**src/rtl/cmd_stream_fetch.sv**
```systemverilog
// cmd_stream_fetch
//   Command-fetch stage that sits directly after the command-stream BRAM.
//   Starting at base_addr, it walks stream_len 32-bit command words.
//   Each header word is decoded and issued on the command channel.
//   The header's operands are then issued on the argument channel in beats
//   of up to four words.
//
//   Header word layout:
//     [31]    has_args -- [15:8] is an operand count, otherwise an immediate
//     [15:8]  operand count / immediate
//     [7:0]   opcode
//
// Ports
//   clk, rst_n            clock, asynchronous active-low reset
//   start                 pulse: begin a stream (ignored while busy)
//   abort                 synchronous: drop everything and return to IDLE
//   base_addr, stream_len first word address and length (words)
//   mem_addr1 / mem_rd0   header read port (combinational data)
//   mem_addr2 / mem_rd1-4 four-word burst port, words at mem_addr2+0..+3
//   cmd_valid/ready       command channel
//     cmd_opcode, cmd_field, cmd_has_args
//   arg_valid/ready       argument channel
//     arg_data            lane 0 in [31:0], unused lanes zero
//     arg_count           valid words in the beat, 1..4
//     arg_last            final beat of the command
//   busy, done, err       status; done and err are one-cycle pulses
//
// Optional feature: define CMD_STREAM_FETCH_PERF_EN to add the
//   perf_cmds and perf_stalls counters and their output ports.

module cmd_stream_fetch #(
  parameter int ADDR_W   = 32,
  parameter int MAX_ARGS = 255
) (
  input  logic              clk,
  input  logic              rst_n,
  input  logic              start,
  input  logic              abort,
  input  logic [ADDR_W-1:0] base_addr,
  input  logic [ADDR_W-1:0] stream_len,
  output logic [ADDR_W-1:0] mem_addr1,
  output logic [ADDR_W-1:0] mem_addr2,
  input  logic [31:0]       mem_rd0,
  input  logic [31:0]       mem_rd1,
  input  logic [31:0]       mem_rd2,
  input  logic [31:0]       mem_rd3,
  input  logic [31:0]       mem_rd4,
  output logic              cmd_valid,
  input  logic              cmd_ready,
  output logic [7:0]        cmd_opcode,
  output logic [7:0]        cmd_field,
  output logic              cmd_has_args,
  output logic              arg_valid,
  input  logic              arg_ready,
  output logic [127:0]      arg_data,
  output logic [2:0]        arg_count,
  output logic              arg_last,
`ifdef CMD_STREAM_FETCH_PERF_EN
  output logic [31:0]       perf_cmds,
  output logic [31:0]       perf_stalls,
`endif
  output logic              busy,
  output logic              done,
  output logic              err
);

  typedef enum logic [2:0] {
    IDLE = 3'd0,
    HDR  = 3'd1,
    CMD  = 3'd2,
    ARGF = 3'd3,
    ARGO = 3'd4,
    DONE = 3'd5
  } state_t;

  state_t            state_reg, state_next;
  logic [ADDR_W-1:0] ptr_reg, ptr_next;
  logic [ADDR_W-1:0] remaining_reg, remaining_next;
  logic [ADDR_W-1:0] args_left_reg, args_left_next;
  logic              cmd_valid_reg, cmd_valid_next;
  logic [7:0]        opcode_reg, opcode_next;
  logic [7:0]        field_reg, field_next;
  logic              has_args_reg, has_args_next;
  logic              arg_valid_reg, arg_valid_next;
  logic [127:0]      arg_data_reg, arg_data_next;
  logic [2:0]        arg_count_reg, arg_count_next;
  logic              arg_last_reg, arg_last_next;
  logic              err_reg, err_next;

  // Header decode and per-beat helpers.
  logic [ADDR_W-1:0] hdr_args;
  logic [ADDR_W-1:0] rem_dec;
  logic [2:0]        beat_n;
  logic [ADDR_W-1:0] beat_ext;
  logic [31:0]       burst [4];
  logic [127:0]      beat_data;
  state_t            after_xfer;
  logic              unused_hdr_bits;

  assign hdr_args = mem_rd0[31] ? {{(ADDR_W-8){1'b0}}, mem_rd0[15:8]} : '0;
  assign rem_dec  = remaining_reg - {{(ADDR_W-1){1'b0}}, 1'b1};
  assign beat_n   = (args_left_reg >= ADDR_W'(4)) ? 3'd4 : args_left_reg[2:0];
  assign beat_ext = {{(ADDR_W-3){1'b0}}, beat_n};

  // Header bits [30:16] carry no meaning for this stage.
  assign unused_hdr_bits = ^mem_rd0[30:16];

  assign burst[0] = mem_rd1;
  assign burst[1] = mem_rd2;
  assign burst[2] = mem_rd3;
  assign burst[3] = mem_rd4;

  // Lanes past the operand count are zeroed so the consumer never sees
  // words belonging to the next header.
  generate
    for (genvar gi = 0; gi < 4; gi++) begin : g_lane
      assign beat_data[32*gi +: 32] = (3'(gi) < beat_n) ? burst[gi] : 32'd0;
    end
  endgenerate

  // Where to go once a command or argument beat has been accepted.
  always_comb begin
    after_xfer = HDR;
    if (args_left_reg != '0) begin
      after_xfer = ARGF;
    end else if (remaining_reg == '0) begin
      after_xfer = DONE;
    end
  end

  always_comb begin
    state_next     = state_reg;
    ptr_next       = ptr_reg;
    remaining_next = remaining_reg;
    args_left_next = args_left_reg;
    cmd_valid_next = cmd_valid_reg;
    opcode_next    = opcode_reg;
    field_next     = field_reg;
    has_args_next  = has_args_reg;
    arg_valid_next = arg_valid_reg;
    arg_data_next  = arg_data_reg;
    arg_count_next = arg_count_reg;
    arg_last_next  = arg_last_reg;
    err_next       = 1'b0;

    if (abort) begin
      // Abort outranks every transition, including a same-cycle start.
      state_next     = IDLE;
      cmd_valid_next = 1'b0;
      arg_valid_next = 1'b0;
    end else begin
      case (state_reg)
        IDLE: begin
          if (start) begin
            if (stream_len == '0) begin
              state_next = DONE;
            end else begin
              ptr_next       = base_addr;
              remaining_next = stream_len;
              state_next     = HDR;
            end
          end
        end

        HDR: begin
          opcode_next    = mem_rd0[7:0];
          field_next     = mem_rd0[15:8];
          has_args_next  = mem_rd0[31];
          args_left_next = hdr_args;
          ptr_next       = ptr_reg + {{(ADDR_W-1){1'b0}}, 1'b1};
          remaining_next = rem_dec;
          // Operands must fit in what is left of the stream after the header.
          if ((hdr_args > rem_dec) || (hdr_args > ADDR_W'(MAX_ARGS))) begin
            err_next   = 1'b1;
            state_next = IDLE;
          end else begin
            cmd_valid_next = 1'b1;
            state_next     = CMD;
          end
        end

        CMD: begin
          if (cmd_ready) begin
            cmd_valid_next = 1'b0;
            state_next     = after_xfer;
          end
        end

        ARGF: begin
          arg_data_next  = beat_data;
          arg_count_next = beat_n;
          arg_last_next  = (args_left_reg <= ADDR_W'(4));
          arg_valid_next = 1'b1;
          ptr_next       = ptr_reg + beat_ext;
          remaining_next = remaining_reg - beat_ext;
          args_left_next = args_left_reg - beat_ext;
          state_next     = ARGO;
        end

        ARGO: begin
          if (arg_ready) begin
            arg_valid_next = 1'b0;
            state_next     = after_xfer;
          end
        end

        DONE: begin
          state_next = IDLE;
        end

        default: begin
          state_next     = IDLE;
          cmd_valid_next = 1'b0;
          arg_valid_next = 1'b0;
        end
      endcase
    end
  end

  always_ff @(posedge clk or negedge rst_n) begin
    if (!rst_n) begin
      state_reg     <= IDLE;
      ptr_reg       <= '0;
      remaining_reg <= '0;
      args_left_reg <= '0;
      cmd_valid_reg <= 1'b0;
      opcode_reg    <= '0;
      field_reg     <= '0;
      has_args_reg  <= 1'b0;
      arg_valid_reg <= 1'b0;
      arg_data_reg  <= '0;
      arg_count_reg <= '0;
      arg_last_reg  <= 1'b0;
      err_reg       <= 1'b0;
    end else begin
      state_reg     <= state_next;
      ptr_reg       <= ptr_next;
      remaining_reg <= remaining_next;
      args_left_reg <= args_left_next;
      cmd_valid_reg <= cmd_valid_next;
      opcode_reg    <= opcode_next;
      field_reg     <= field_next;
      has_args_reg  <= has_args_next;
      arg_valid_reg <= arg_valid_next;
      arg_data_reg  <= arg_data_next;
      arg_count_reg <= arg_count_next;
      arg_last_reg  <= arg_last_next;
      err_reg       <= err_next;
    end
  end

  // Both BRAM ports track the single walk pointer.
  assign mem_addr1    = ptr_reg;
  assign mem_addr2    = ptr_reg;
  assign cmd_valid    = cmd_valid_reg;
  assign cmd_opcode   = opcode_reg;
  assign cmd_field    = field_reg;
  assign cmd_has_args = has_args_reg;
  assign arg_valid    = arg_valid_reg;
  assign arg_data     = arg_data_reg;
  assign arg_count    = arg_count_reg;
  assign arg_last     = arg_last_reg;
  assign busy         = (state_reg != IDLE);
  assign done         = (state_reg == DONE);
  assign err          = err_reg;

`ifdef CMD_STREAM_FETCH_PERF_EN
  logic [31:0] perf_cmds_reg;
  logic [31:0] perf_stalls_reg;
  logic        perf_clear;
  logic        stall_cycle;

  assign perf_clear  = start && (state_reg == IDLE) && !abort;
  assign stall_cycle = (cmd_valid_reg && !cmd_ready) || (arg_valid_reg && !arg_ready);

  always_ff @(posedge clk or negedge rst_n) begin
    if (!rst_n) begin
      perf_cmds_reg   <= '0;
      perf_stalls_reg <= '0;
    end else if (perf_clear) begin
      perf_cmds_reg   <= '0;
      perf_stalls_reg <= '0;
    end else begin
      if (cmd_valid_reg && cmd_ready && (perf_cmds_reg != 32'hFFFF_FFFF)) begin
        perf_cmds_reg <= perf_cmds_reg + 32'd1;
      end
      if (stall_cycle && (perf_stalls_reg != 32'hFFFF_FFFF)) begin
        perf_stalls_reg <= perf_stalls_reg + 32'd1;
      end
    end
  end

  assign perf_cmds   = perf_cmds_reg;
  assign perf_stalls = perf_stalls_reg;
`endif

endmodule
```
**config.mk**
```make
export PLATFORM = ihp-sg13g2
export DESIGN_NAME = cmd_stream_fetch
export DESIGN_NICKNAME = d
export VERILOG_FILES = /design/src/rtl/cmd_stream_fetch.sv
export SDC_FILE = /design/constraint.sdc
export NUM_CORES = 1
export LEC_CHECK = 0
export BUFFER_PORTS_ARGS = -buffer_cell sg13g2_buf_2
export CAP_MARGIN = 20
export CORE_UTILIZATION = 28
export DETAILED_ROUTE_END_ITERATION = 8
export SLEW_MARGIN = 10
export SYNTH_ARGS = -nofsm -noshare
export SYNTH_HDL_FRONTEND = slang
export SYNTH_SLANG_ARGS = --single-unit
export TNS_END_PERCENT = 10
```
**constraint.sdc**
```tcl
create_clock -name clk -period 3.8 [get_ports clk]
set_input_delay 0.76 -clock clk [delete_from_list [all_inputs] [get_ports clk]]
set_output_delay 0.76 -clock clk [all_outputs]
set_load 0.1 [all_outputs]
```
**ihp-sg13g2_excerpts/config.mk**
```make
# From ihp-sg13g2/config.mk (excerpt)
# A value set with ?= is a default, which the design's own settings replace.
export DONT_USE_CELLS += \
sg13g2_lgcp_1 \
sg13g2_sighold \
sg13g2_slgcp_1 \
sg13g2_dfrbp_2
export MIN_ROUTING_LAYER    ?= Metal2
export MAX_ROUTING_LAYER    ?= Metal5
```
**ihp-sg13g2_excerpts/tech.lef**
```lef
# From ihp-sg13g2/lef/sg13g2_tech.lef (excerpt)
LAYER Metal2
  TYPE ROUTING ;
  DIRECTION VERTICAL ;
  PITCH 0.48 ;
  WIDTH 0.20 ;
END Metal2
LAYER Metal3
  TYPE ROUTING ;
  DIRECTION HORIZONTAL ;
  PITCH 0.42 ;
  WIDTH 0.20 ;
END Metal3
LAYER Metal4
  TYPE ROUTING ;
  DIRECTION VERTICAL ;
  PITCH 0.48 ;
  WIDTH 0.20 ;
END Metal4
LAYER Metal5
  TYPE ROUTING ;
  DIRECTION HORIZONTAL ;
  PITCH 0.42 ;
  WIDTH 0.20 ;
END Metal5
# From ihp-sg13g2/lef/sg13g2_stdcell.lef (excerpt)
SITE CoreSite
  CLASS CORE ;
  SIZE 0.48 BY 3.78 ;
END CoreSite
```
**ihp-sg13g2_excerpts/setRC.tcl**
```tcl
# From ihp-sg13g2/setRC.tcl (excerpt)
# kohm/um and pF/um, for estimates until the routed wires are extracted.
set_layer_rc -layer Metal2 -resistance 2.53519E-03 -capacitance 1.69121E-04
set_layer_rc -layer Metal3 -resistance 1.54329E-03 -capacitance 1.82832E-04
set_layer_rc -layer Metal4 -resistance 6.31424E-04 -capacitance 1.66454E-04
set_layer_rc -layer Metal5 -resistance 6.84051E-04 -capacitance 8.57431E-05
set_wire_rc -signal -resistance 2.07259E-03 -capacitance 1.73072E-04
set_wire_rc -clock -resistance 2.48603E-03 -capacitance 1.44812E-04
```
**ihp-sg13g2_excerpts/cells.lib**
```liberty
/* An excerpt, not the whole library; the values are those that the flow read. Cells: for some kinds
   of gate, the type with the most total area after synthesis (run 1). It also covers part of the
   worst setup path after synthesis (run 1). Some of that path's arcs have their delay table, in
   full. Where several tables fit an arc's edges, the slowest sets its delay; tables that set no
   delay on this path are left out. The other tables are samples, cut to their first index points.
   Everything else is left out. */
/* ihp-sg13g2/lib/sg13g2_stdcell_typ_1p20V_25C.lib */
library (sg13g2_stdcell_typ_1p20V_25C) {
  delay_model : table_lookup;
  capacitive_load_unit (1,pf);
  leakage_power_unit : "1pW";
  time_unit : "1ns";
  voltage_unit : "1V";
  nom_temperature : 25;
  nom_voltage : 1.2;
  operating_conditions (sg13g2_stdcell_typ_1p20V_25C) {
    process : 1;
    temperature : 25;
    voltage : 1.2;
  }
  power_lut_template (POWER_7x7ds1) {
    variable_1 : input_transition_time;
    variable_2 : total_output_net_capacitance;
  }
  lu_table_template (TIMING_DELAY_7x7ds1) {
    variable_1 : input_net_transition;
    variable_2 : total_output_net_capacitance;
  }
  power_lut_template (passive_POWER_7x1ds1) {
    variable_1 : input_transition_time;
  }
  cell (sg13g2_a221oi_1) {
    area : 14.5152;
    pin (Y) {
      direction : "output";
      function : "!((A1*A2)+(B1*B2)+C1)";
      max_capacitance : 0.3;
      timing () {
        related_pin : "C1";
        timing_sense : negative_unate;
        timing_type : combinational;
        when : "(!A1 * !A2 * B1 * !B2)";
        cell_rise (TIMING_DELAY_7x7ds1) {
          index_1 ("0.0186, 0.0966, 0.174, 0.3294, 0.6408, 1.263, 2.5074");
          index_2 ("0.001, 0.0234, 0.039, 0.0648, 0.108, 0.18, 0.3");
          values ( \
            "0.0608354, 0.227885, 0.341697, 0.529318, 0.843513, 1.36626, 2.23792", \
            "0.0892334, 0.26018, 0.37449, 0.563122, 0.87719, 1.40026, 2.27207", \
            "0.109292, 0.292247, 0.406441, 0.594483, 0.909389, 1.43285, 2.30499", \
            "0.137198, 0.353747, 0.473468, 0.66322, 0.977477, 1.50082, 2.3732", \
            "0.175883, 0.451569, 0.591102, 0.796462, 1.11776, 1.64131, 2.51338", \
            "0.228116, 0.588272, 0.763505, 1.01112, 1.37087, 1.91693, 2.78838", \
            "0.29925, 0.771963, 1.00366, 1.3207, 1.76815, 2.39893, 3.33436" \
          );
        }
      }
    }
    pin (A1) {
      direction : "input";
      capacitance : 0.00296655;
    }
    pin (A2) {
      direction : "input";
      capacitance : 0.00300247;
    }
    pin (B1) {
      direction : "input";
      capacitance : 0.00292453;
    }
    pin (B2) {
      direction : "input";
      capacitance : 0.00302059;
    }
    pin (C1) {
      direction : "input";
      capacitance : 0.0028559;
    }
  }
  cell (sg13g2_a22oi_1) {
    area : 10.8486;
    cell_leakage_power : 138.865;
    pin (Y) {
      direction : "output";
      function : "!((A1*A2)+(B1*B2))";
      max_capacitance : 0.3;
    }
    pin (A1) {
      direction : "input";
      capacitance : 0.00310361;
    }
    pin (A2) {
      direction : "input";
      capacitance : 0.00309569;
    }
    pin (B1) {
      direction : "input";
      capacitance : 0.00303787;
    }
    pin (B2) {
      direction : "input";
      capacitance : 0.00301539;
    }
  }
  cell (sg13g2_buf_1) {
    area : 7.2576;
    cell_leakage_power : 110.317;
    pin (X) {
      direction : "output";
      function : "A";
      max_capacitance : 0.3;
      timing () {
        related_pin : "A";
        timing_sense : positive_unate;
        timing_type : combinational;
        cell_rise (TIMING_DELAY_7x7ds1) {
          index_1 ("0.0186, 0.0966, 0.174, 0.3294, 0.6408, 1.263, 2.5074");
          index_2 ("0.001, 0.0234, 0.039, 0.0648, 0.108, 0.18, 0.3");
          values ( \
            "0.0497009, 0.115315, 0.158891, 0.230819, 0.350969, 0.551218, 0.884669", \
            "0.0829743, 0.149228, 0.192875, 0.26469, 0.385024, 0.585176, 0.91895", \
            "0.103788, 0.170779, 0.214343, 0.286279, 0.406452, 0.606907, 0.940268", \
            "0.132908, 0.202704, 0.246186, 0.317797, 0.437829, 0.63809, 0.971759", \
            "0.172056, 0.249008, 0.292117, 0.363637, 0.483223, 0.683356, 1.01661", \
            "0.224761, 0.315172, 0.358203, 0.429152, 0.5489, 0.747993, 1.08054", \
            "0.295565, 0.406667, 0.45348, 0.525325, 0.64542, 0.845755, 1.1786" \
          );
        }
      }
    }
    pin (A) {
      direction : "input";
      capacitance : 0.00226339;
    }
  }
  cell (sg13g2_dfrbpq_1) {
    area : 48.9888;
    cell_leakage_power : 510.516;
    pin (Q) {
      direction : "output";
      function : "IQ";
      max_capacitance : 0.3;
    }
    pin (CLK) {
      direction : "input";
      capacitance : 0.00276968;
      internal_power () {
        rise_power (passive_POWER_7x1ds1) {
          index_1 ("0.0186, 0.0966");
          values ( \
            "0.0110468, 0.0106605" \
          );
        }
      }
    }
    pin (D) {
      direction : "input";
      capacitance : 0.00141962;
    }
    pin (RESET_B) {
      direction : "input";
      capacitance : 0.00508666;
    }
    ff (IQ,IQN) {
      clear : "RESET_B'";
      clocked_on : "CLK";
      next_state : "D";
    }
  }
  cell (sg13g2_nand2_1) {
    area : 7.2576;
    cell_leakage_power : 81.2456;
    pin (Y) {
      direction : "output";
      function : "!(A*B)";
      max_capacitance : 0.3;
    }
    pin (A) {
      direction : "input";
      capacitance : 0.00288593;
    }
    pin (B) {
      direction : "input";
      capacitance : 0.00297812;
    }
  }
  cell (sg13g2_nand4_1) {
    area : 10.8864;
    pin (Y) {
      direction : "output";
      function : "!(A*B*C*D)";
      max_capacitance : 0.3;
      timing () {
        related_pin : "D";
        timing_sense : negative_unate;
        timing_type : combinational;
        cell_fall (TIMING_DELAY_7x7ds1) {
          index_1 ("0.0186, 0.0966, 0.174, 0.3294, 0.6408, 1.263, 2.5074");
          index_2 ("0.001, 0.0234, 0.039, 0.0648, 0.108, 0.18, 0.3");
          values ( \
            "0.0829563, 0.26089, 0.383439, 0.585524, 0.924268, 1.4886, 2.429", \
            "0.108794, 0.289985, 0.412895, 0.615797, 0.954387, 1.51909, 2.45905", \
            "0.1265, 0.313436, 0.436884, 0.639755, 0.978807, 1.54337, 2.48389", \
            "0.15249, 0.354015, 0.480567, 0.684932, 1.02435, 1.58912, 2.53059", \
            "0.187634, 0.422377, 0.557601, 0.77073, 1.11463, 1.68012, 2.62139", \
            "0.228723, 0.531543, 0.685669, 0.918641, 1.28188, 1.86062, 2.80524", \
            "0.284925, 0.693449, 0.885356, 1.15815, 1.56272, 2.18255, 3.1595" \
          );
        }
      }
    }
    pin (A) {
      direction : "input";
      capacitance : 0.00287103;
    }
    pin (B) {
      direction : "input";
      capacitance : 0.00301034;
    }
    pin (C) {
      direction : "input";
      capacitance : 0.00302907;
    }
    pin (D) {
      direction : "input";
      capacitance : 0.00299934;
    }
  }
  cell (sg13g2_o21ai_1) {
    area : 9.072;
    cell_leakage_power : 126.64;
    pin (Y) {
      direction : "output";
      function : "!((A1+A2)*B1)";
      max_capacitance : 0.3;
      internal_power () {
        related_pin : "B1";
        rise_power (POWER_7x7ds1) {
          index_1 ("0.0186, 0.0966, 0.174");
          index_2 ("0.001, 0.0234");
          values ( \
            "0.00172614, 0.00224959", \
            "0.00156982, 0.00200902", \
            "0.00172095, 0.00186158" \
          );
        }
      }
    }
    pin (A1) {
      direction : "input";
      capacitance : 0.00337155;
    }
    pin (A2) {
      direction : "input";
      capacitance : 0.0033406;
    }
    pin (B1) {
      direction : "input";
      capacitance : 0.00320963;
    }
  }
}
```
# The excerpt's cells in the synthesized netlist (run 1)
[synth_cells_by_type] cell="dfrbpq_1" count=251 area_um2=12296.2
[synth_cells_by_type] cell="o21ai_1" count=178 area_um2=1614.8
[synth_cells_by_type] cell="a22oi_1" count=126 area_um2=1366.9
[synth_cells_by_type] cell="buf_1" count=152 area_um2=1103.2
[synth_cells_by_type] cell="nand2_1" count=131 area_um2=950.7
[synth_cells_by_type] cell="a221oi_1" count=30 area_um2=435.5
[synth_cells_by_type] cell="nand4_1" count=25 area_um2=272.2
[synth_cells_by_type] cell="types not in the excerpt (31)" count=719 area_um2=6800.4
[synth_cells_by_type] cell="all cells" count=1612 area_um2=24839.8

# Slew, load and delay along the worst setup path after synthesis (run 1)
# No wires, ideal clock.
[synth_launch] path_type="input port to flip-flop" input_arrival_ns=0.7600
[synth_arcs] cell="nor4_1" arc="A to Y" edges="fall to rise" in_slew_ns=0.0000 fanout=1 output_load_pF=0.0031 arc_delay_ns=0.1351
[synth_arcs] cell="nand4_1" arc="D to Y" edges="rise to fall" in_slew_ns=0.1148 fanout=1 output_load_pF=0.0030 arc_delay_ns=0.1295
[synth_arcs] cell="nor3_1" arc="B to Y" edges="fall to rise" in_slew_ns=0.0853 fanout=3 output_load_pF=0.0086 arc_delay_ns=0.1609
[synth_arcs] cell="or3_1" arc="B to X" edges="rise to rise" in_slew_ns=0.1487 fanout=1 output_load_pF=0.0027 arc_delay_ns=0.1232
[synth_arcs] cell="buf_2" arc="A to X" edges="rise to rise" in_slew_ns=0.0271 fanout=7 output_load_pF=0.0192 arc_delay_ns=0.0881
[synth_arcs] cell="buf_2" arc="A to X" edges="rise to rise" in_slew_ns=0.0506 fanout=10 output_load_pF=0.0294 arc_delay_ns=0.1151
[synth_arcs] cell="buf_1" arc="A to X" edges="rise to rise" in_slew_ns=0.0708 fanout=10 output_load_pF=0.0332 arc_delay_ns=0.1654
[synth_arcs] cell="nor3_1" arc="C to Y" edges="rise to fall" in_slew_ns=0.1433 fanout=1 output_load_pF=0.0028 arc_delay_ns=0.0617
[synth_arcs] cell="a221oi_1" arc="C1 to Y" edges="fall to rise" in_slew_ns=0.0429 fanout=1 output_load_pF=0.0014 arc_delay_ns=0.0728
[synth_capture] arrival_ns=1.8116 t_required_ns=3.6611 setup_slack_ns=1.8494

==> flow_results.xml, run 1 <==
<?xml version="1.0" encoding="UTF-8"?>
<metrics>
  <group name="die">
    <metric name="core_area" unit="mm2">0.0877</metric>
    <metric name="taps" unit="">0</metric>
    <metric name="ios" unit="">448</metric>
    <metric name="die-width" unit="um">333</metric>
    <metric name="core.rowCount" unit="">78</metric>
    <metric name="die_area" unit="mm2">0.111</metric>
    <metric name="initial_utilization" unit="%">28.3</metric>
    <metric name="die_height" unit="um">333</metric>
  </group>
  <group name="worst_setup_path">
    <metric name="critPathCaptureType" unit="">flop</metric>
    <metric name="worst_path_max_delay_cell" unit="">sg13g2_nor4_1</metric>
    <metric name="worst_ep_required_time" unit="ns">3.95</metric>
    <metric name="critical_path.startpoint_type" unit="">flop</metric>
    <metric name="crit_path_max_incr_delay" unit="ns">0.83</metric>
    <metric name="critical_path_cell_by_cell" unit="">nor3_1 &gt; nand4_1 &gt; nor4_1 &gt; nor3_1 &gt; buf_1 &gt; buf_1 &gt; buf_1 &gt; a22oi_1 &gt; inv_1</metric>
    <metric name="worst-path-max-fanout" unit="">8</metric>
    <metric name="critPathArrivalTime" unit="ns">2.90</metric>
    <metric name="cpMostUsedCell" unit="">sg13g2_buf_1</metric>
    <metric name="path_buf_inv" unit="">4</metric>
    <metric name="critical_path_class" unit="">reg2reg</metric>
    <metric name="cpLargestDelayFamily" unit="">simple AND/OR/NAND/NOR gates</metric>
  </group>
  <group name="finish">
    <metric name="area_growth_syn_to_layout" unit="%">23.0</metric>
    <metric name="layout_cell_share_with_drive_strength_beyond_1" unit="%">24.0</metric>
    <metric name="antenna_cells" unit="">0</metric>
    <metric name="number_of_flip_flops_under_the_largest_register_name" unit="">128</metric>
    <metric name="finish.net_count" unit="">2325</metric>
  </group>
  <group name="route">
    <metric name="routed_via_density" unit="">6.61</metric>
    <metric name="drc" unit="">0</metric>
    <metric name="num_vias" unit="">13800</metric>
    <metric name="metal4WireLength" unit="mm">3.42</metric>
    <metric name="routed-wl-metal3" unit="mm">32.0</metric>
    <metric name="detail_route.first_pass.iterations" unit="">6</metric>
    <metric name="wl_metal2" unit="mm">39.1</metric>
    <metric name="routed_wirelength" unit="mm">74.6</metric>
    <metric name="routedWlPerCell" unit="um">35.6</metric>
    <metric name="detail_route.iter0.violations" unit="">1062</metric>
    <metric name="drt.antenna.violating_nets" unit="">0</metric>
  </group>
  <group name="timing">
    <metric name="setup-violations-final" unit="">0</metric>
    <metric name="pins_over_their_fanout_limit" unit="">0</metric>
    <metric name="final.setup_skew" unit="ns">0.00802</metric>
    <metric name="hold_viol" unit="">0</metric>
    <metric name="maxSlewHeadroom" unit="%">61.3</metric>
    <metric name="fmax" unit="MHz">364</metric>
    <metric name="report.final.slew_viol_count" unit="">0</metric>
    <metric name="whs" unit="ns">0.280</metric>
    <metric name="post-route-min-period" unit="ns">2.75</metric>
    <metric name="rsz0062_at_grt" unit="">false</metric>
    <metric name="post-route-period-util" unit="%">72.3</metric>
    <metric name="slew_at_the_pin_closest_to_its_max_slew_limit" unit="ns">0.969</metric>
    <metric name="tns" unit="ns">0</metric>
  </group>
  <group name="cts">
    <metric name="post_cts_resized" unit="">0</metric>
    <metric name="clk_root_buffer_cell" unit="">sg13g2_buf_16</metric>
    <metric name="cts_post_setup_buffers_inserted" unit="">0</metric>
    <metric name="numCtsBuffers" unit="">41</metric>
    <metric name="cts-htree-levels" unit="">3</metric>
    <metric name="cts_tree" unit="">done</metric>
    <metric name="worstSkewPairLatency" unit="ns">0.27</metric>
    <metric name="clk_path_buf_depth" unit="">3</metric>
    <metric name="cts_hold_buf" unit="">0</metric>
    <metric name="cts.sink_count" unit="">251</metric>
    <metric name="clk_pin_slew_worst_paths" unit="ns">0.02</metric>
  </group>
  <group name="power">
    <metric name="power_density" unit="mW/mm2">509</metric>
    <metric name="vdd_ir_drop_max" unit="V">0.00962</metric>
    <metric name="total_power" unit="mW">15.6</metric>
    <metric name="static_leakage" unit="nW">3740</metric>
  </group>
  <group name="global_routing">
    <metric name="grt_start_max_net_pins" unit="">9</metric>
    <metric name="globalRoute.totalOverflow" unit="">0</metric>
    <metric name="grt_antenna_before_repair" unit="">0</metric>
    <metric name="grt_pass1_wl" unit="mm">109</metric>
    <metric name="grtUsageTotal" unit="%">8.58</metric>
    <metric name="grt_pass1_vias" unit="">13900</metric>
  </group>
  <group name="logic_synthesis">
    <metric name="cell_accounting_for_the_most_synthesized_area" unit="">sg13g2_dfrbpq_1</metric>
    <metric name="netlist.area_leader.share" unit="%">49.5</metric>
    <metric name="post_synth_num_cell_types" unit="">38</metric>
    <metric name="syn_avg_cell_area" unit="um2">15.4</metric>
    <metric name="mappedNetlistArea" unit="mm2">0.0248</metric>
    <metric name="synth.yosys.seq_area_share" unit="%">49.5</metric>
    <metric name="synthTopCellsByArea" unit="">sg13g2_dfrbpq_1 (50%), sg13g2_o21ai_1 (6.5%), sg13g2_a22oi_1 (5.5%)</metric>
    <metric name="yosys_register_bits" unit="">251</metric>
    <metric name="postSynthNetCount" unit="">1842</metric>
    <metric name="syn-instance-count" unit="">1612</metric>
    <metric name="synth_warnings" unit="">1</metric>
  </group>
  <group name="place">
    <metric name="place.gp.congestion" unit="">0.577</metric>
    <metric name="io_buffers" unit="">432</metric>
    <metric name="dp_hpwl" unit="mm">60.4</metric>
  </group>
  <group name="job">
    <metric name="count_of_maximum_capacitance_violations" unit="">0</metric>
  </group>
  <group name="outcome">
    <metric name="run_status" unit="">complete, no violations</metric>
  </group>
  <group name="min_path">
    <metric name="hold_path_class" unit="">reg2reg</metric>
  </group>
</metrics>
final timing paths:
check                                 startpoint                 to  slack, ns  cells past startpoint
worst max-delay path            args_left_reg[5]      arg_data[113]       1.05                      9
worst min-delay path                 arg_data[4]        arg_data[4]       0.28                      2
worst max register to register  args_left_reg[5]      arg_data[113]       1.05                      9
worst min register to register       arg_data[4]        arg_data[4]       0.28                      2
max in group asynchronous                  rst_n       arg_data[75]       1.97                      6
min in group asynchronous                  rst_n  remaining_reg[22]       0.98                      2
cell usage after synthesis:
library cell / instances
sg13g2_nor2_2: 3
sg13g2_a21oi_1: 80
sg13g2_and3_1: 11
sg13g2_or3_1: 10
sg13g2_buf_8: 4
sg13g2_nor4_1: 47
sg13g2_nand2b_2: 1
sg13g2_buf_4: 7
sg13g2_mux2_1: 15
sg13g2_xor2_1: 4
sg13g2_mux2_2: 1
sg13g2_and4_1: 9
sg13g2_a221oi_1: 30
sg13g2_or2_1: 21
sg13g2_xnor2_1: 15
sg13g2_nand3_1: 53
sg13g2_dfrbpq_1: 251
sg13g2_or4_2: 1
sg13g2_nand4_1: 25
sg13g2_nand2b_1: 19
sg13g2_nand2_1: 131
sg13g2_nor4_2: 8
sg13g2_buf_16: 1
sg13g2_a21o_1: 32
sg13g2_or3_2: 2
sg13g2_or4_1: 9
sg13g2_buf_2: 21
sg13g2_o21ai_1: 178
sg13g2_and2_1: 20
sg13g2_buf_1: 152
sg13g2_nor3_2: 3
sg13g2_a21oi_2: 1
sg13g2_inv_1: 153
sg13g2_a22oi_1: 126
sg13g2_nor3_1: 69
sg13g2_nor2_1: 74
sg13g2_nand3b_1: 14
sg13g2_nor2b_1: 11
cell type report:
class	count	area [um2]
timing repair buffer	625	5350
sequential	251	12300
fill	5711	57200
inverter	153	833
clock buffer	42	1910
multi-input combinational	1023	10200
where the power goes:
part / internal, mW / switching (mW)
combinational: 1.54 / 5.66
sequential: 5.23 / 0.674
clock: 1.61 / 0.851
total: 8.38 / 7.19
kinds of logic (layout without fill, tap and decap cells):
group	count (synthesis)	count (layout)	synth area share, %
and+or+nand+nor	541	541	20.3
AOI/OAI and AO/OA	447	447	18.4
DFF	251	251	49.5
xor gates and xnor gates	19	19	1.11
muxes	16	16	1.18
buffers and inverters	338	820	9.53
cells in the final DEF (no fill, tap or decap), drive strengths merged, types with 32 or more instances in the layout:
cell    netlist  layout
nor2         77      77
nand2       131     131
a21o         32      32
a22oi       126     126
buf         185     667
a21oi        81      81
nor3         72      72
nand3        53      53
dfrbpq      251     251
nor4         55      55
o21ai       178     178
inv         153     153
worst reg2reg max path, delay by kind of cell, from the launching register on:
family / cells / stage delay, ns
AND/OR/NAND/NOR: 4 / 1.70
AO/OA/AOI/OAI: 1 / 0.13
flip-flops: 1 / 0.20
buffers and inverters: 4 / 0.61
per-layer routing:
layer   GRT usage (%)  part of all wire (%)  vias up
Metal4          0.210                   4.6       14
Metal1              -                     -     6787
Metal3           13.2                    43      504
Metal5              0                  0.14        -
Metal2           21.7                    52     6543
stage by stage:
| stage | setup WS, ns | utilization [%] | std cells | cell area (um2) |
|---|---|---|---|---|
| after floorplan | 1.85 | - | 1612 | 24800 |
| after global placement | 0.869 | 32.7 | 2052 | 28700 |
| after detailed placement | 0.890 | 32.7 | 2052 | 28700 |
| after CTS | 1.10 | 34.8 | 2094 | 30600 |
| after global routing | 0.796 | 34.8 | 2094 | 30600 |
| final | 1.05 | 34.8 | 2094 | 30600 |
No activity file was read; power rests on OpenSTA's default activity.
==> inputs of run 2 (changes only) <==
Clock period 3.8 ns to 2.31 ns, I/O delays scaled along.
==> run 2 against run 1 <==
Global-route usage about the same. Die area unchanged. Register-to-register slack worse by 0.83 ns. Maximum frequency rose by 32%. Setup slack worse by 0.83 ns. Hold slack got worse by 0.0022 ns.
==> flow_results.xml, run 2 (synthesis gave the netlist of run 1 again) <==
<?xml version="1.0" encoding="UTF-8"?>
<metrics>
  <group name="die">
    <metric name="core.rowCount" unit="">78</metric>
    <metric name="die-width" unit="um">333</metric>
    <metric name="initial_utilization" unit="%">28.3</metric>
    <metric name="die_area" unit="mm2">0.111</metric>
    <metric name="die_height" unit="um">333</metric>
    <metric name="taps" unit="">0</metric>
    <metric name="core_area" unit="mm2">0.0877</metric>
    <metric name="ios" unit="">448</metric>
  </group>
  <group name="cts">
    <metric name="worstSkewPairLatency" unit="ns">0.27</metric>
    <metric name="clk_pin_slew_worst_paths" unit="ns">0.02</metric>
    <metric name="clk_path_buf_depth" unit="">3</metric>
    <metric name="post_cts_resized" unit="">0</metric>
    <metric name="cts_tree" unit="">done</metric>
    <metric name="cts_post_setup_buffers_inserted" unit="">0</metric>
    <metric name="cts.sink_count" unit="">251</metric>
    <metric name="clk_root_buffer_cell" unit="">sg13g2_buf_16</metric>
    <metric name="cts-htree-levels" unit="">3</metric>
    <metric name="cts_hold_buf" unit="">0</metric>
    <metric name="numCtsBuffers" unit="">41</metric>
  </group>
  <group name="finish">
    <metric name="finish.net_count" unit="">2361</metric>
    <metric name="finalNonFillerCells" unit="">2130</metric>
    <metric name="fin_area" unit="mm2">0.0310</metric>
    <metric name="layout_cell_share_with_drive_strength_beyond_1" unit="%">24.6</metric>
    <metric name="area_growth_syn_to_layout" unit="%">24.7</metric>
    <metric name="commonest_cells_after_routing_fill_and_taps_aside" unit="">sg13g2_buf_2 (450), sg13g2_dfrbpq_1 (251), sg13g2_buf_1 (199)</metric>
    <metric name="fin_util" unit="%">35.3</metric>
    <metric name="antenna_cells" unit="">0</metric>
    <metric name="layout_commonest_cell" unit="">sg13g2_buf_2</metric>
    <metric name="number_of_flip_flops_under_the_largest_register_name" unit="">128</metric>
  </group>
  <group name="worst_setup_path">
    <metric name="critPathArrivalTime" unit="ns">2.22</metric>
    <metric name="crit_path_max_incr_delay" unit="ns">0.28</metric>
    <metric name="critical_path.startpoint_type" unit="">flop</metric>
    <metric name="crit-reg2reg-launch" unit="">args_left_reg[5]</metric>
    <metric name="critPathCaptureType" unit="">flop</metric>
    <metric name="worst_ep_required_time" unit="ns">2.45</metric>
    <metric name="critical_path_cell_by_cell" unit="">nor3_1 &gt; nand4_1 &gt; nor4_1 &gt; buf_1 &gt; buf_1 &gt; a21o_1 &gt; nor2_1 &gt; a221oi_1 &gt; o21ai_1</metric>
    <metric name="worst_path_max_delay_cell" unit="">sg13g2_nand4_1</metric>
    <metric name="worst_setup_path_startpoint" unit="">args_left_reg[5]</metric>
    <metric name="critical_path_class" unit="">reg2reg</metric>
    <metric name="worst-path-max-fanout" unit="">8</metric>
    <metric name="cpMostUsedCell" unit="">sg13g2_buf_1</metric>
  </group>
  <group name="global_routing">
    <metric name="grtUsageTotal" unit="%">8.59</metric>
    <metric name="grt_start_max_net_pins" unit="">9</metric>
    <metric name="globalRoute.totalOverflow" unit="">0</metric>
    <metric name="grt_antenna_before_repair" unit="">0</metric>
    <metric name="grt_pass1_wl" unit="mm">109</metric>
    <metric name="grt_pass1_vias" unit="">13900</metric>
  </group>
  <group name="route">
    <metric name="num_vias" unit="">13900</metric>
    <metric name="routed_wirelength" unit="mm">74.9</metric>
    <metric name="drc" unit="">0</metric>
    <metric name="routedWlPerCell" unit="um">35.2</metric>
    <metric name="routed_via_density" unit="">6.55</metric>
    <metric name="drt.antenna.violating_nets" unit="">0</metric>
    <metric name="detail_route.iter0.violations" unit="">1031</metric>
    <metric name="detail_route.first_pass.iterations" unit="">7</metric>
  </group>
  <group name="power">
    <metric name="p_int" unit="mW">13.9</metric>
    <metric name="static_leakage" unit="nW">3720</metric>
    <metric name="vdd_ir_drop_max" unit="V">0.0139</metric>
    <metric name="combinationalPowerShare" unit="%">46.7</metric>
    <metric name="seq_power_share" unit="%">37.7</metric>
    <metric name="clock_power_share" unit="%">15.7</metric>
    <metric name="total_power" unit="mW">25.7</metric>
    <metric name="power_switching" unit="mW">11.8</metric>
    <metric name="sw_frac_of_total" unit="%">46.0</metric>
    <metric name="power_density" unit="mW/mm2">830</metric>
  </group>
  <group name="timing">
    <metric name="rsz0062_at_grt" unit="">false</metric>
    <metric name="final.setup_skew" unit="ns">0.00872</metric>
    <metric name="setup-violations-final" unit="">0</metric>
    <metric name="hold_viol" unit="">0</metric>
    <metric name="post-route-period-util" unit="%">90.2</metric>
    <metric name="slew_at_the_pin_closest_to_its_max_slew_limit" unit="ns">0.708</metric>
    <metric name="whs" unit="ns">0.278</metric>
    <metric name="pins_over_their_fanout_limit" unit="">0</metric>
    <metric name="fmax" unit="MHz">480</metric>
    <metric name="post-route-min-period" unit="ns">2.08</metric>
    <metric name="report.final.slew_viol_count" unit="">0</metric>
    <metric name="setup_ws" unit="ns">0.226</metric>
    <metric name="tns" unit="ns">0</metric>
    <metric name="maxSlewHeadroom" unit="%">71.8</metric>
  </group>
  <group name="place">
    <metric name="place.detailed.instances" unit="">2088</metric>
    <metric name="detailedPlace.worstSlack" unit="ns">0.0605</metric>
    <metric name="io_buffers" unit="">432</metric>
    <metric name="dp_hpwl" unit="mm">61.0</metric>
    <metric name="placement_stage_cell_area" unit="mm2">0.0291</metric>
    <metric name="place.gp.congestion" unit="">0.578</metric>
  </group>
  <group name="min_path">
    <metric name="timing.hold.worst.start" unit="">args_left_reg[31]</metric>
    <metric name="hold_path_class" unit="">reg2reg</metric>
  </group>
  <group name="job">
    <metric name="count_of_maximum_capacitance_violations" unit="">0</metric>
  </group>
  <group name="outcome">
    <metric name="run_status" unit="">complete, no violations</metric>
  </group>
</metrics>
[run 2: cell count changes in the layout (fill, tap and decap cells not counted)]
cell,delta
sg13g2_buf_1,+14
sg13g2_buf_2,+12
sg13g2_buf_4,+4
sg13g2_buf_8,+6
[run 2: critical path, delay by kind of cell, from the launching register on]
| family | cells | cell delay, ns |
|---|---|---|
| simple gates | 4 | 0.82 |
| buf+inv | 2 | 0.40 |
| flops | 1 | 0.20 |
| compound gates | 3 | 0.54 |
[run 2: final timing paths]
check,end,slack (ns),cells past startpoint
hold reg to reg,args_left_reg[31],0.28,1
hold / removal,args_left_reg[31],0.28,1
setup reg to reg,remaining_reg[23],0.23,9
setup / recovery,remaining_reg[23],0.23,9
max in group asynchronous,arg_data[47],1.07,4
min in group asynchronous,arg_data[127],0.70,2
[run 2: cell type report]
class / count / area (um2)
Sequential cell: 251 / 12300
Timing Repair Buffer: 661 / 5760
Fill cell: 5678 / 56800
Inverter: 153 / 833
Clock buffer: 42 / 1910
Multi-Input combinational cell: 1023 / 10200
[run 2: metal layers]
layer   global-route usage, %  part of all wire [%]  vias to the layer above  routed length, um
Metal1                      -                     -                     6861                  -
Metal2                   21.6                    53                     6607              39500
Metal3                   13.2                    43                      476              32000
Metal4                  0.374                   4.6                        4               3420
Metal5                      0                 0.012                        -                  9
[run 2: power by group through the flow]
stage                     sequential (mW)  combinational [mW]  clock [mW]
after floorplan                      14.5                4.30           0
after global placement               9.64                11.9           0
after detailed placement             9.71                12.0           0
after CTS                            9.68                12.0        4.10
after global routing                 9.85                12.6        4.26
final                                9.68                12.0        4.03
